$ cat src/rtl/enigma_pkg.sv
// Shared types and constants for the Enigma serial output stage.
// Holds letter width, ASCII codes used by the transmitter and the
// transmitter FSM state encoding.
package enigma_pkg;

    localparam int unsigned LETTER_W    = 5;
    localparam int unsigned LAST_LETTER = 25;

    localparam logic [7:0] ASCII_A     = 8'h41;
    localparam logic [7:0] ASCII_QMARK = 8'h3F;
    localparam logic [7:0] ASCII_SPACE = 8'h20;

    typedef enum logic [2:0] {
        IDLE,
        START,
        DATA,
        STOP,
        SPACE
    } tx_state_t;

endpackage

$ cat src/rtl/enigma_uart_tx_if.sv
// Letter handshake between the Enigma core (master) and the UART
// transmitter (slave).
//   in_valid  : core presents a letter
//   in_ready  : transmitter can accept a letter
//   in_letter : letter index, 0 = 'A'
interface enigma_uart_tx_if;
    import enigma_pkg::*;

    logic                in_valid;
    logic                in_ready;
    logic [LETTER_W-1:0] in_letter;

    modport master (output in_valid, output in_letter, input in_ready);
    modport slave  (input in_valid, input in_letter, output in_ready);

endinterface

$ cat src/rtl/enigma_bit_timer.sv
// Baud counter for the UART transmitter.
//   clk, rst_n : clock, async active-low reset
//   clear      : restart the bit period (counter back to 0)
//   bit_done   : one-cycle pulse while count = CLKS_PER_BIT-1
// bit_done is registered: it is set one cycle early, when the counter
// sits at CLKS_PER_BIT-2, so it lines up with the final count.
module enigma_bit_timer #(
    parameter int unsigned CLKS_PER_BIT = 434
) (
    input  logic clk,
    input  logic rst_n,
    input  logic clear,
    output logic bit_done
);

    localparam int unsigned CNT_W = (CLKS_PER_BIT > 1) ? $clog2(CLKS_PER_BIT) : 1;
    localparam logic [CNT_W-1:0] CNT_MAX = CNT_W'(CLKS_PER_BIT - 1);
    localparam logic [CNT_W-1:0] CNT_PRE = CNT_W'(CLKS_PER_BIT - 2);

    logic [CNT_W-1:0] cnt;

    // Free-running bit period counter, wraps on its own at the end of a bit
    always_ff @(posedge clk or negedge rst_n) begin
        if (!rst_n) begin
            cnt      <= '0;
            bit_done <= 1'b0;
        end else begin
            if (clear || cnt == CNT_MAX) begin
                cnt <= '0;
            end else begin
                cnt <= cnt + CNT_W'(1);
            end
            bit_done <= !clear && (cnt == CNT_PRE);
        end
    end

endmodule

$ cat src/rtl/enigma_uart_tx.sv
// Enigma ciphertext UART transmitter: accepts a letter index over a
// valid/ready handshake, maps it to uppercase ASCII ('?' for 26-31) and
// sends it as an 8N1 frame.
//   clk, rst_n : clock, async active-low reset
//   bus        : letter handshake (slave side)
//   tx         : UART line, idle high
//   busy       : frame in progress
// Optional feature macro ENIGMA_TX_GROUP5_EN: after every 5th letter a
// space (0x20) frame is sent, giving classic 5-letter groups.
module enigma_uart_tx
    import enigma_pkg::*;
#(
    parameter int unsigned CLKS_PER_BIT = 434
) (
    input  logic             clk,
    input  logic             rst_n,
    enigma_uart_tx_if.slave  bus,
    output logic             tx,
    output logic             busy
);

    tx_state_t   state_q, state_d;
    logic [3:0]  bit_cnt_q, bit_cnt_d;
    logic [7:0]  char_q, char_d;
    logic        tx_d;
    logic        in_ready_q;
    logic        timer_clear;
    logic        bit_done;
    logic [2:0]  space_idx;

`ifdef ENIGMA_TX_GROUP5_EN
    logic [2:0]  grp_q, grp_d;
`endif

    function automatic logic [7:0] to_ascii(input logic [LETTER_W-1:0] letter);
        if (letter <= LETTER_W'(LAST_LETTER)) begin
            return ASCII_A + 8'(letter);
        end
        return ASCII_QMARK;
    endfunction

    enigma_bit_timer #(
        .CLKS_PER_BIT (CLKS_PER_BIT)
    ) u_bit_timer (
        .clk      (clk),
        .rst_n    (rst_n),
        .clear    (timer_clear),
        .bit_done (bit_done)
    );

    assign bus.in_ready = in_ready_q;

    // Next state, counters and next line level
    always_comb begin
        state_d   = state_q;
        bit_cnt_d = bit_cnt_q;
        char_d    = char_q;
        tx_d      = 1'b1;
        space_idx = 3'd0;
`ifdef ENIGMA_TX_GROUP5_EN
        grp_d     = grp_q;
`endif

        case (state_q)
            IDLE: begin
                if (bus.in_valid) begin
                    state_d = START;
                    char_d  = to_ascii(bus.in_letter);
`ifdef ENIGMA_TX_GROUP5_EN
                    grp_d   = (grp_q == 3'd4) ? 3'd0 : grp_q + 3'd1;
`endif
                end
            end
            START: begin
                if (bit_done) state_d = DATA;
            end
            DATA: begin
                if (bit_done) begin
                    if (bit_cnt_q == 4'd7) state_d = STOP;
                    else bit_cnt_d = bit_cnt_q + 4'd1;
                end
            end
            STOP: begin
                if (bit_done) begin
`ifdef ENIGMA_TX_GROUP5_EN
                    // Counter wrapped to 0 on the 5th accepted letter
                    state_d = (grp_q == 3'd0) ? SPACE : IDLE;
`else
                    state_d = IDLE;
`endif
                end
            end
`ifdef ENIGMA_TX_GROUP5_EN
            // Whole space frame in one state: bit_cnt 0 = start, 1-8 data, 9 stop
            SPACE: begin
                if (bit_done) begin
                    if (bit_cnt_q == 4'd9) state_d = IDLE;
                    else bit_cnt_d = bit_cnt_q + 4'd1;
                end
            end
`endif
            default: state_d = IDLE;
        endcase

        if (state_d != state_q) bit_cnt_d = 4'd0;

        timer_clear = (state_d != state_q) || (state_q == IDLE);

        // Line level for the coming cycle, so tx can be a plain flop
        case (state_d)
            START: tx_d = 1'b0;
            DATA:  tx_d = char_q[bit_cnt_d[2:0]];
`ifdef ENIGMA_TX_GROUP5_EN
            SPACE: begin
                space_idx = 3'(bit_cnt_d - 4'd1);
                if (bit_cnt_d == 4'd0)      tx_d = 1'b0;
                else if (bit_cnt_d == 4'd9) tx_d = 1'b1;
                else                        tx_d = ASCII_SPACE[space_idx];
            end
`endif
            default: tx_d = 1'b1;
        endcase
    end

    // State and registered outputs
    always_ff @(posedge clk or negedge rst_n) begin
        if (!rst_n) begin
            state_q    <= IDLE;
            bit_cnt_q  <= 4'd0;
            char_q     <= 8'd0;
            tx         <= 1'b1;
            busy       <= 1'b0;
            in_ready_q <= 1'b1;
        end else begin
            state_q    <= state_d;
            bit_cnt_q  <= bit_cnt_d;
            char_q     <= char_d;
            tx         <= tx_d;
            busy       <= (state_d != IDLE);
            in_ready_q <= (state_d == IDLE);
        end
    end

`ifdef ENIGMA_TX_GROUP5_EN
    // Letters accepted modulo 5
    always_ff @(posedge clk or negedge rst_n) begin
        if (!rst_n) grp_q <= 3'd0;
        else        grp_q <= grp_d;
    end
`endif

endmodule

$ cat src/flat_wrapper.sv
// flat-port wrapper written by rule: the top's interface ports become plain ports
module enigma_uart_tx_flat import enigma_pkg::*;
#(
    parameter int unsigned CLKS_PER_BIT = 434
)
  (clk, rst_n, tx, busy, bus_in_valid, bus_in_letter, bus_in_ready);
  enigma_uart_tx_if bus_i ();
  input  logic clk;
  input  logic rst_n;
  output logic tx;
  output logic busy;
  input wire logic [$bits(bus_i.in_valid)-1:0] bus_in_valid;
  input wire logic [$bits(bus_i.in_letter)-1:0] bus_in_letter;
  output wire logic [$bits(bus_i.in_ready)-1:0] bus_in_ready;
  assign bus_i.in_valid = bus_in_valid;
  assign bus_i.in_letter = bus_in_letter;
  assign bus_in_ready = bus_i.in_ready;
  enigma_uart_tx #(.CLKS_PER_BIT(CLKS_PER_BIT)) u_core (.clk(clk), .rst_n(rst_n), .bus(bus_i), .tx(tx), .busy(busy));
endmodule
$ cat config.mk
export PLATFORM = ihp-sg13g2
export DESIGN_NAME = enigma_uart_tx_flat
export DESIGN_NICKNAME = d
export VERILOG_FILES = /design/src/rtl/enigma_pkg.sv /design/src/rtl/enigma_uart_tx_if.sv /design/src/rtl/enigma_bit_timer.sv /design/src/rtl/enigma_uart_tx.sv /design/src/flat_wrapper.sv
export SDC_FILE = /design/constraint.sdc
export NUM_CORES = 1
export LEC_CHECK = 0
export BUFFER_PORTS_ARGS = -buffer_cell sg13g2_buf_4
export CAP_MARGIN = 0
export CORE_UTILIZATION = 54
export CTS_CLUSTER_SIZE = 7
export DETAILED_ROUTE_END_ITERATION = 8
export GPL_TIMING_DRIVEN = 0
export PLACE_DENSITY = 0.75
export REMOVE_ABC_BUFFERS = 1
export SETUP_SLACK_MARGIN = 0.5
export SYNTH_ARGS = -nofsm -noshare
export SYNTH_HDL_FRONTEND = slang
export SYNTH_SLANG_ARGS = --single-unit
$ cat constraint.sdc
create_clock -name clk -period 1.6 [get_ports clk]
set_input_delay 0.24 -clock clk [delete_from_list [all_inputs] [get_ports clk]]
set_output_delay 0.24 -clock clk [all_outputs]
set_load 0.05 [all_outputs]
==> metrics list, run 1 <==
* Root cell of the clock tree: buf_2
* Register bit total from synthesis: 26
- Initial drt markers: 123
- After filler insertion, the fill cell instance count of the layout stands at 230.
* Die Outline Area: 11,000 um^2
- Worst min path class: input pin to register
* Remaining global-route overflow: 0
- The number of global-route vias before repair was 1,213.
* Number of buffers added to fix hold violations after cts: 0
* First-pass iteration count of the detailed router: 4
* Cell count of the worst reg-to-reg path: 8
- Starting density of the core: 55.8%
- Largest cells by area after synthesis: dfrbpq_1 (49%), o21ai_1 (4.1%), xnor2_1 (3.9%)
- The worst hold path was traced through 2 stages.
- Pin count of the biggest net entering global routing: 9
* Number of nets still failing antenna checks after routing: 0
- The congestion estimate from routability-driven global placement came to 0.489.
- Placement Rows: 18
- Total DRC errors in the routed layout: 0
- After detailed routing, the average wire length per cell comes to 22.3 um.
* Time the final worst path needs with I/O delays and setup: 1230 ps
- Core region area: 4700 um^2
* Maximum resistive drop on vdd: 2.72 mV
- Timing analysis after detailed placement gives a worst setup slack of 225 ps.
* Number of buffers on the longest clock path: 2
- Counting every sink on the clock net gives 26.
- Maximum fanout along the worst path: 7
* Area share of the largest cell type after synthesis: 48.6%
- The final-report max-slew violation count was 0.
* Antenna violations before repair: 0
* I/O Buffers: 10
* Number of well-tap cells placed: 0
* Slew at the pin closest to its max-slew limit: 220 ps
- Clock input transition at the sequential cells of the worst setup and hold paths: 80 ps
- In the routed layout, each cell is associated on average with a via count of 6.43.
- The final route contains 1,280 vias.
- The first global-routing pass estimated 7.05 mm of wire.
* Arrival time worst endpoint: 1330 ps
- Setup repair after global routing could not meet its margin everywhere.
- Cell accounting for the most synthesized area: dfrbpq_1
* Number of CTS-inserted buffers: 5
* Total leakage power: 122 nW
* Sort of element at the start of the critical path: register
* Setup clock skew after layout: 7.10 ps
- TritonCTS built the clock tree.
* Top achievable clock speed: 812 MHz
- In this run the count of I/O pins placed on the die edge is 11.
* Yosys Warn Count: 1
* Number of standard cells after synthesis: 161
- # Max-Cap Violations: 0
- Adding up every negative setup slack in the final design gives 0 ps.
- Horizontal die dimension: 105 um
- For this run, the leading register cell type out of synthesis is dfrbpq_1.
- Leaving out fill and tap cells, the most frequent cell in the layout is dfrbpq_1.
* Yosys cell types: 30
* Run status: finished clean
- Total length of routed wires: 4.43 mm
- Of the cells placed in the final design, the portion with a size suffix greater than 1 is 21.1%.
* Crit path setup slack, layout: 369 ps
- Setup violations remaining at the end of the flow were counted as 0.
- Including well taps, the total number of placed cells is 176.
- Areal power density over the cells: 344 nW/um^2
* Overall routing resource usage: 5.79%
- In this run the number of H-tree levels came out at 2.
- Setup Crit Path Kind: register to register
- Highest-count cells in the layout ignoring fill and taps: dfrbpq_1 (20), buf_1 (17), inv_1 (14), buf_4 (14), nand2_1 (13)
* Insertion delay of the later-clocked pin in the worst-skew pair: 200 ps
- Slew Limit Headroom: 91.2%
- Detailed Place HPWL: 3.03 mm
- Required arrival time at the worst endpoint: 1700 ps
* Syn avg cell area: 16.3 um^2
- The final hold violation count was 0.
- Excluding fillers, the count of instances in the completed layout stands at 199.
- STA classifies the critical path endpoint as a register.
* Seq/Total Area, Yosys: 48.6%
* Post-synthesis cell area: 2620 um^2
* Die Y: 105 um
- The area growth from synthesis to layout is 17.0%.
* Number of nets in the layout: 207
- Post-route fraction of the period consumed by the critical path: 77.0%
* Number of max-fanout violations in the final report: 0
- Diode count: 0
-- registers in the layout (all words and copies together) (netlist names) --
| signal | flops |
|---|---|
| u_core.state_q | 2 |
| u_core.bus.in_ready | 1 |
| u_core.bit_cnt_q | 4 |
| u_core.u_bit_timer.cnt | 9 |
| u_core.tx | 1 |
| u_core.char_q | 7 |
| u_core.u_bit_timer.bit_done | 1 |
| u_core.busy | 1 |
-- report_power, final --
| part | total, W | switching (W) | internal [W] |
|---|---|---|---|
| Sequential | 0.000829 | 0 | 0.000829 |
| Combinational | 0.0000301 | 0.0000159 | 0.0000141 |
| Clock | 0.000195 | 0.000129 | 0.0000666 |
-- stage by stage --
stage / util [%] / total power, W / hold WS, ps / area [um^2]
finish: 65.3 / 0.00105 / 195 / 3070
global route: 65.3 / 0.00109 / 168 / 3070
CTS: 63.4 / 0.00106 / 183 / 2980
detailed placement: 58.5 / 0.000874 / 291 / 2750
global placement: 56.6 / 0.000871 / 289 / 2660
floorplan: - / 0.000851 / 273 / 2520
-- timing repair --
action / 4_1_cts / 5_1_grt
resized for setup: 18 / 8
endpoints found under the setup margin: 14 / 15
endpoints found under the hold margin: 0 / 0
pin swaps: 7 / 5
setup buffers: 10 / 6
-- routing by layer --
layer	wire length, um	vias to the layer above	track usage, %
Metal3	1760	44	8.25
Metal1	-	647	-
Metal2	2370	586	15.9
Metal5	28	-	0
Metal4	267	3	0
-- cells by family (layout without fill, tap and decap cells) --
group | count (synthesis) | after routing | share of synthesized area [%]
muxes | 3 | 3 | 2.07
and+or+nand+nor | 73 | 73 | 26.0
AOI/OAI and AO/OA | 29 | 29 | 10.9
DFF | 26 | 26 | 48.6
xor gates and xnor gates | 10 | 10 | 5.53
buffers and inverters | 20 | 58 | 6.92
-- worst paths after layout --
kind / startpoint / end / slack, ps
worst max-delay path: u_core.state_q[1] / u_core.tx / 370
worst min-delay path: bus_in_letter[0] / u_core.char_q[0] / 200
worst max register to register: u_core.state_q[1] / u_core.tx / 370
worst min register to register: u_core.char_q[2] / u_core.char_q[2] / 310
max in group asynchronous: rst_n / u_core.char_q[3] / 680
min in group asynchronous: rst_n / u_core.tx / 360
-- layout make-up --
| type | instances | area (um^2) | share of cell area (%) |
|---|---|---|---|
| inverter | 13 | 76.2 | 2.48 |
| multi-input combinational | 115 | 1200 | 39.2 |
| clock inverter | 2 | 10.9 | 0.355 |
| clock buffer | 5 | 45.4 | 1.48 |
| sequential | 26 | 1280 | 41.8 |
| timing repair buffer | 38 | 448 | 14.6 |
-- synthesized netlist by cell type (4+ instances only) --
master	n
inv_1	12
a21oi_1	8
nand3b_1	4
dfrbpq_1	26
nand2_1	13
and2_1	6
nand4_1	6
xnor2_1	7
and3_1	4
a21o_1	4
nand3_1	6
a22oi_1	5
nor3_1	4
nor2_1	13
nor2b_1	4
o21ai_1	12
-- critical path, stage by stage (launching register included) --
cell	delay [ps]
dfrbpq_2	230
buf_8	90
nand3b_1	100
buf_4	110
nor3_2	150
mux2_1	200
mux2_1	110
nand2_1	40
a21o_1	100
(Power assumes the default switching activity.)
==> inputs of run 2 (changes only) <==
==> constraint.sdc (replaced) <==
create_clock -name clk -period 1.25 [get_ports clk]
set_input_delay 0.1875 -clock clk [delete_from_list [all_inputs] [get_ports clk]]
set_output_delay 0.1875 -clock clk [all_outputs]
set_load 0.05 [all_outputs]
==> metrics list, run 2 (synthesis gave the netlist of run 1 again) <==
* Run status: finished, violations left
* Violations in the final reports: setup timing
- The power dissipated by switching net loads came to 0.000196 W (+36%).
- Time the final worst path needs with I/O delays and setup: 1250 ps (+19.4 ps)
- Most frequent cell on the critical path: mux2_1
- Die Y: 105 um (unchanged)
- The wire length per cell after detailed routing was 24.2 um (+8.8%).
* Slew Limit Headroom: 90.9% (-0.31 points)
- The floorplan row count came to 18 (unchanged).
* Horizontal die dimension: 105 um (unchanged)
- The switching power share of the total came to 14.4% (+0.69 points).
* Power Total: 0.00136 W (+29%)
* I/O pin count: 11 (unchanged)
* Maximum resistive drop on vdd: 3.94 mV (+45%)
- The worst hold path belongs to the class input pin to register.
- The signal on the critical path passes through buf_8 > nand3b_1 > buf_4 > nor3_2 > mux2_1 > mux2_1 > nand2_1 > a21o_1.
* Number of nets in the layout: 235 (+14%)
* Detailed Place HPWL: 3.03 mm (unchanged)
- The final worst clock skew is 16.2 ps (+9.07 ps).
* Core region area: 4700 um^2 (unchanged)
- The die area came to 11,000 um^2 (unchanged).
- Area growth syn-to-layout: 38.5%
- Buf+Inv Stages, Crit Path: 2 (unchanged)
- The count of hold-fix buffers inserted at cts came to 0 (unchanged).
- The vias after detailed routing is 1,432 (+12%).
* Setup Crit Path Kind: register to register
- Total leakage power: 106 nW (-13%)
- The worst setup path is captured at a register.
- The max-capacitance violation count was 0 (unchanged).
- Number of max-fanout violations in the final report: 0 (unchanged)
* Insertion delay of the later-clocked pin in the worst-skew pair: 220 ps (+20 ps)
- The number of H-tree levels is 2 (unchanged).
* Areal power density over the cells: 375 nW/um^2 (+9.1%)
- The final-report max-slew violation count came to 0 (unchanged).
- Part of the power in combinational logic: 3.1% (+0.2 points)
- The number of antenna diodes is 0 (unchanged).
- The number of nets with antenna violations after detailed routing is 0 (unchanged).
* Number of buffers on the longest clock path: 2 (unchanged)
* Number of failing hold endpoints at the final stage: 0 (unchanged)
- # fillers: 164 (-29%)
* Multi-input gate area in the final layout: 1270 um^2 (+5.7%)
* Clock input transition at the sequential cells of the worst setup and hold paths: 90 ps (about the same)
- The data arrival at the endpoint of the critical path was 1360 ps (+30 ps).
* Highest-count cells in the layout ignoring fill and taps: buf_1 (31), dfrbpq_1 (18), buf_8 (15)
- Total length of routed wires: 5.49 mm (+24%)
- Global-route wire length before repair: 7.68 mm (+8.9%)
* Initial drt markers: 106 (-14%)
- Crit path setup slack, layout: -0.750 ps (-369 ps)
* Storage element area: 1290 um^2 (+0.28%)
- Total negative slack: -0.750 ps (-0.750 ps)
- Number of sinks driven by the clock tree: 26 (unchanged)
- Setup repair after global routing missed its margin: yes
* Number of well-tap cells placed: 0 (unchanged)
* Remaining global-route overflow: 0 (unchanged)
* Regs by FF count: u_core.u_bit_timer.cnt: 9 flops, u_core.char_q: 7 flops, u_core.bit_cnt_q: 4 flops
* Root cell of the clock tree: buf_2
- The relative contribution of sequential cells to total power came to 77.9% (-0.7 points).
- Internal Power: 0.00117 W (+28%)
- Among all stages on the critical path, the largest delay is contributed by dfrbpq_2.
- Cell count of the worst reg-to-reg path: 8 (unchanged)
* Overall routing resource usage: 6.37% (+0.59 points)
- Pin count of the biggest net entering global routing: 9 (unchanged)
- Core occupancy in the finished layout: 77.3% (+12 points)
- The share of total power in the clock network came to 19.0% (+0.5 points).
- Flip-flop count of the largest register, all copies and words added: 9 (unchanged)
- Logic depth of the worst path, buffers included: 8 (unchanged)
* Register name with the most flops: u_core.u_bit_timer.cnt
- Slew at the pin closest to its max-slew limit: 227 ps (+7.72 ps)
* Depth of the worst hold-timing path: 2 (unchanged)
* Top delay family on crit path: multiplexers
- Number of CTS-inserted buffers: 5 (unchanged)
- TritonCTS built the clock tree.
- The number of buffers added on ports came to 10 (unchanged).
- Antenna violations before repair: 0 (unchanged)
- Share of layout cells above drive strength 1: 34.4% (+13 points)
* Final setup violation count: 1 (+1)
* First-pass iteration count of the detailed router: 4 (unchanged)
- Final RePlAce weighted congestion: 0.489 (unchanged)
- Total DRC errors in the routed layout: 0 (unchanged)
- The detail-routed via count per cell was 6.31 (-1.9%).
- STA classifies the critical path startpoint as a register.
* Most common cell after layout, fill and taps aside: buf_1
* Worst path max stage delay: 230 ps (about the same)
* Maximum fanout along the worst path: 6 (-1)
- Top achievable clock speed: 800 MHz (-1.6%)
- Required arrival time at the worst endpoint: 1360 ps (-340 ps)
- The final cycle utilization of the critical path is 100% (+23 points).
- Number of global-route vias before repair: 1,288 (+6.2%)
- The starting density of the core came to 55.8% (unchanged).
run 2: cell count changes in the layout (fill, tap and decap cells not counted), moves of 4 or more:
cell,delta
nor2_2,+10
nor2_1,-10
buf_1,+14
buf_2,+4
buf_8,+11
buf_4,-4
run 2: worst register-to-register path, delay by kind of cell (launching register included):
kind,cells,stage delay [ps]
AND/OR/NAND/NOR,3,290
buffers and inverters,2,210
multiplexers,2,300
flip-flops,1,230
AO/OA/AOI/OAI,1,100
run 2: power groups by stage:
stage,sequential (W),combinational (W),clock (W)
floorplan,0.00108,0.00000816,0
global placement,0.00108,0.0000341,0
detailed placement,0.00108,0.0000382,0
CTS,0.00106,0.0000401,0.000258
global route,0.00106,0.0000456,0.000294
finish,0.00106,0.0000416,0.000259
run 2: worst paths after layout:
path,startpoint,to,slack [ps]
max in group asynchronous,rst_n,u_core.char_q[3],530
min,bus_in_letter[0],u_core.char_q[0],140
min in group asynchronous,rst_n,u_core.tx,320
max,u_core.state_q[0],u_core.tx,-0.7
min reg2reg,u_core.char_q[2],u_core.char_q[2],310
max reg2reg,u_core.state_q[0],u_core.tx,-0.7
run 2: cell type report:
class                      instances  share of cell area [%]
inverter                          13                    2.55
sequential                        26                    35.4
multi-input combinational        115                    35.0
clock inverter                     2                   0.300
clock buffer                       5                    1.25
timing repair buffer              66                    25.4
run 2: layer usage:
| metal | global-route usage (%) | routed length [um] | vias to the layer above |
|---|---|---|---|
| Metal5 | 0 | 0 | - |
| Metal4 | 0.587 | 271 | 0 |
| Metal3 | 8.52 | 2090 | 43 |
| Metal2 | 17.7 | 3130 | 686 |
| Metal1 | - | - | 703 |
run 2: repair_timing:
item,4_1_cts,5_1_grt
endpoints found under the setup margin,32,27
gates resized for setup,39,44
setup buffers,22,22
pin swaps,20,21
gates cloned,0,0
run 2: per-stage QoR:
step                      setup slack [ps]  hold WS (ps)  cell area [um^2]  std cells
final                               -0.750           144              3630        227
after global routing                 -56.6           114              3630        227
after CTS                             66.8           135              3170        205
after detailed placement              -125           291              2750        176
after global placement                -128           289              2660        164
after floorplan                       23.9           256              2520        154
==> inputs of run 3 (changes only) <==
--- a/config.mk
+++ b/config.mk
@@ -7,12 +7,12 @@
 export LEC_CHECK = 0
 export BUFFER_PORTS_ARGS = -buffer_cell sg13g2_buf_4
 export CAP_MARGIN = 0
+export CORE_ASPECT_RATIO = 1.25
 export CORE_UTILIZATION = 54
 export CTS_CLUSTER_SIZE = 7
 export DETAILED_ROUTE_END_ITERATION = 8
 export GPL_TIMING_DRIVEN = 0
 export PLACE_DENSITY = 0.75
-export REMOVE_ABC_BUFFERS = 1
 export SETUP_SLACK_MARGIN = 0.5
 export SYNTH_ARGS = -nofsm -noshare
 export SYNTH_HDL_FRONTEND = slang
==> metrics list, run 3 (synthesis gave the netlist of run 1 again) <==
- Topmost layer with routed signal wires: Metal4
- The peak ir drop on the vdd network is 9.73 mV (+150%).
- The wire length per cell after detailed routing came to 22.9 um (-5.4%).
- Length of routed Metal4 wiring: 454 um (+68%)
- Total DRC errors in the routed layout: 0 (unchanged)
- The count of clock tree sinks is 26 (unchanged).
* Clock tree from TritonCTS: done
* Total leakage power: 102 nW (-3.8%)
- The final weighted congestion in routability-driven placement came to 0.510 (+4.1%).
* Cell-by-cell listing of the critical path: buf_8 > buf_16 > nand3b_1 > buf_4 > buf_1 > and2_1 > nor4_2 > o21ai_1 > a21o_1 > a21o_1
- Number of max-fanout violations in the final report: 0 (unchanged)
- The power density over cell area was 402 nW/um^2 (+7.1%).
- The data required time of the worst path is 1340 ps (-20 ps).
- Crit path capture type: register
- Arrival time worst endpoint: 1330 ps (-30 ps)
- In this run the critical register-to-register path is captured at u_core.tx.
* Total length of routed wires: 5.20 mm (-5.4%)
- The clock network latency to the later pin of the worst-skew pair was 200 ps (-20 ps).
- Number of CTS-inserted buffers: 5 (unchanged)
- The number of buffers added on ports is 10 (unchanged).
* Worst path max stage delay: 190 ps (-40 ps)
- The all-layer global routing usage is 6.64% (+0.26 points).
* Number of global-route vias before repair: 1,310 (+1.7%)
- Antenna violations before repair: 0 (unchanged)
- Setup repair after global routing missed its margin: yes
- In the final layout, the registers with the most flip-flops are u_core.u_bit_timer.cnt: 9 flops, u_core.char_q: 7 flops, u_core.bit_cnt_q: 4 flops.
* Length of routed wiring on Metal2: 2.77 mm (-11%)
- The final-report max-slew violation count is 0 (unchanged).
- Clock network fraction of design power: 23.8% (+4.8 points)
- The number of setup violations in the final report came to 0 (-1).
* Number of well-tap cells placed: 0 (unchanged)
* Highest-count cells in the layout ignoring fill and taps: buf_1 (34), dfrbpq_1 (19), buf_4 (17)
- I/O pin count: 11 (unchanged)
- The number of antenna diodes was 0 (unchanged).
* Die Outline Area: 11,000 um^2 (+0.27%)
- The starting density of the core was 56.0% (+0.26 points).
* Number of nets still failing antenna checks after routing: 0 (unchanged)
* Global-route wire length before repair: 7.88 mm (+2.6%)
- The relative slew slack was 90.7% (-0.20 points).
* Run status: finished clean
* Share of layout cells above drive strength 1: 32.6% (-1.8 points)
- Clock input transition at the sequential cells of the worst setup and hold paths: 50 ps (-40 ps)
* Maximum fanout along the worst path: 6 (unchanged)
- Slew at the pin closest to its max-slew limit: 232 ps (+5.05 ps)
- The final worst clock skew was 4.44 ps (-11.7 ps).
- The startpoint identified for the worst register-to-register timing path is u_core.u_bit_timer.bit_done.
- The fraction of power consumed by combinational cells is 2.8% (-0.3 points).
- The number of nets in the layout came to 234 (-0.43%).
* Initial drt markers: 155 (+46%)
- In this design, the critical path's most frequently occurring cell is a21o_1.
- The worst hold-check slack is 148 ps (+3.42 ps).
- The max-capacitance violation count is 0 (unchanged).
- Wire length on Metal3: 1.97 mm (-5.7%)
- Core occupancy in the finished layout: 77.4% (+0.088 points)
- Root cell of the clock tree: buf_4
* Detailed Place HPWL: 3.07 mm (+1.4%)
- Area growth syn-to-layout: 38.0%
- By startpoint and endpoint, the worst setup path is classified as register to register.
- Internal Power: 0.00125 W (+7.1%)
- The vertical die dimension came to 113 um (+7.9%).
* Setup slack on the worst flop-to-flop path: 9 ps (about the same)
- Sort of element at the start of the critical path: register
* First-pass iteration count of the detailed router: 4 (unchanged)
- More flip-flops sit in one register than any other, and that register is u_core.u_bit_timer.cnt.
* Share of power burned in registers: 73.5% (-4.4 points)
* First element of the critical path: u_core.u_bit_timer.bit_done
- Cell with the largest stage delay on the worst path: dfrbpq_2
* Most common cell after layout, fill and taps aside: buf_1
- The upper clock frequency limit was 806 MHz (+0.78%).
- Crit path to: u_core.tx
- The switching power share of the total came to 14.1% (-0.27 points).
- The detail-routed via count per cell came to 6.07 (-3.7%).
- The maximum number of pins on one net before global-route repair is 9 (unchanged).
- Flip-flop count of the largest register, all copies and words added: 9 (unchanged)
- Remaining global-route overflow: 0 (unchanged)
- The final cycle utilization of the critical path was 99.3% (-0.78 points).
- Core region area: 4680 um^2 (-0.46%)
- The power dissipated by switching net loads is 0.000205 W (+4.8%).
* Placement Rows: 20 (+2)
* Cell count of the worst reg-to-reg path: 10 (+2)
* Number of nets in the synthesized netlist: 169
- The min-delay analysis places its worst path in the category input pin to register.
* Number of buffers on the longest clock path: 2 (unchanged)
* Vias post-DR: 1,379 (-3.7%)
- Total negative slack: 0 ps (+0.750 ps)
* Time the final worst path needs with I/O delays and setup: 1240 ps (-9.73 ps)
- The final hold violation count is 0 (unchanged).
* Htree depth: 2 (unchanged)
- Horizontal die dimension: 97.3 um (-7.0%)
-- run 3: final cells by class --
class	count	area [um^2]
buffer	7	169
clock buffer	6	79.8
clock inverter	2	10.9
fill	176	1060
inverter	13	78.0
multi-input combinational	115	1280
sequential	26	1290
timing repair buffer	58	717
-- run 3: what timing repair did --
| item | CTS | global route |
|---|---|---|
| endpoints found under the hold margin | 0 | 0 |
| resized for setup | 40 | 19 |
| pin swaps | 13 | 17 |
| hold buffers | 0 | 0 |
| endpoints found under the setup margin | 26 | 26 |
| setup buffers | 24 | 15 |
-- run 3: critical path, delay by kind of cell, from the launching register on --
kind	cells	cell delay [ps]
buf+inv	4	310
simple gates	3	300
compound gates	3	320
flops	1	190
-- run 3: through the flow --
stage	power (W)	instances	cell area, um^2	setup WS, ps
after global placement	0.00112	171	2810	104
after CTS	0.00146	212	3390	32.9
after detailed placement	0.00112	180	2880	-86.2
after global routing	0.00151	227	3620	-53.1
after floorplan	0.00109	161	2670	196
final	0.00145	227	3620	8.98
-- run 3: how the worst min path moves through the flow --
stage / startpoint / to / slack, ps / cells past startpoint
global placement: u_core.char_q[2] / u_core.char_q[2] / 290 / 2
floorplan: bus_in_letter[0] / u_core.char_q[0] / 260 / 1
detailed placement: u_core.char_q[3] / u_core.char_q[3] / 290 / 2
finish: bus_in_letter[0] / u_core.char_q[0] / 150 / 2
global route: bus_in_letter[0] / u_core.char_q[0] / 130 / 2
CTS: bus_in_letter[0] / u_core.char_q[0] / 140 / 2
-- run 3: power by group through the flow --
stage / Clock [W] / Combinational (W) / Sequential, W
global route: 0.000401 / 0.0000443 / 0.00107
global placement: 0 / 0.0000351 / 0.00108
finish: 0.000345 / 0.0000402 / 0.00107
floorplan: 0 / 0.00000865 / 0.00108
detailed placement: 0 / 0.0000397 / 0.00108
CTS: 0.000354 / 0.0000403 / 0.00107
-- run 3: layer usage --
metal   vias up  global-route usage [%]
Metal1      703                       -
Metal2      611                    18.5
Metal3       65                    9.32
Metal4        0                       0
Metal5        -                       0
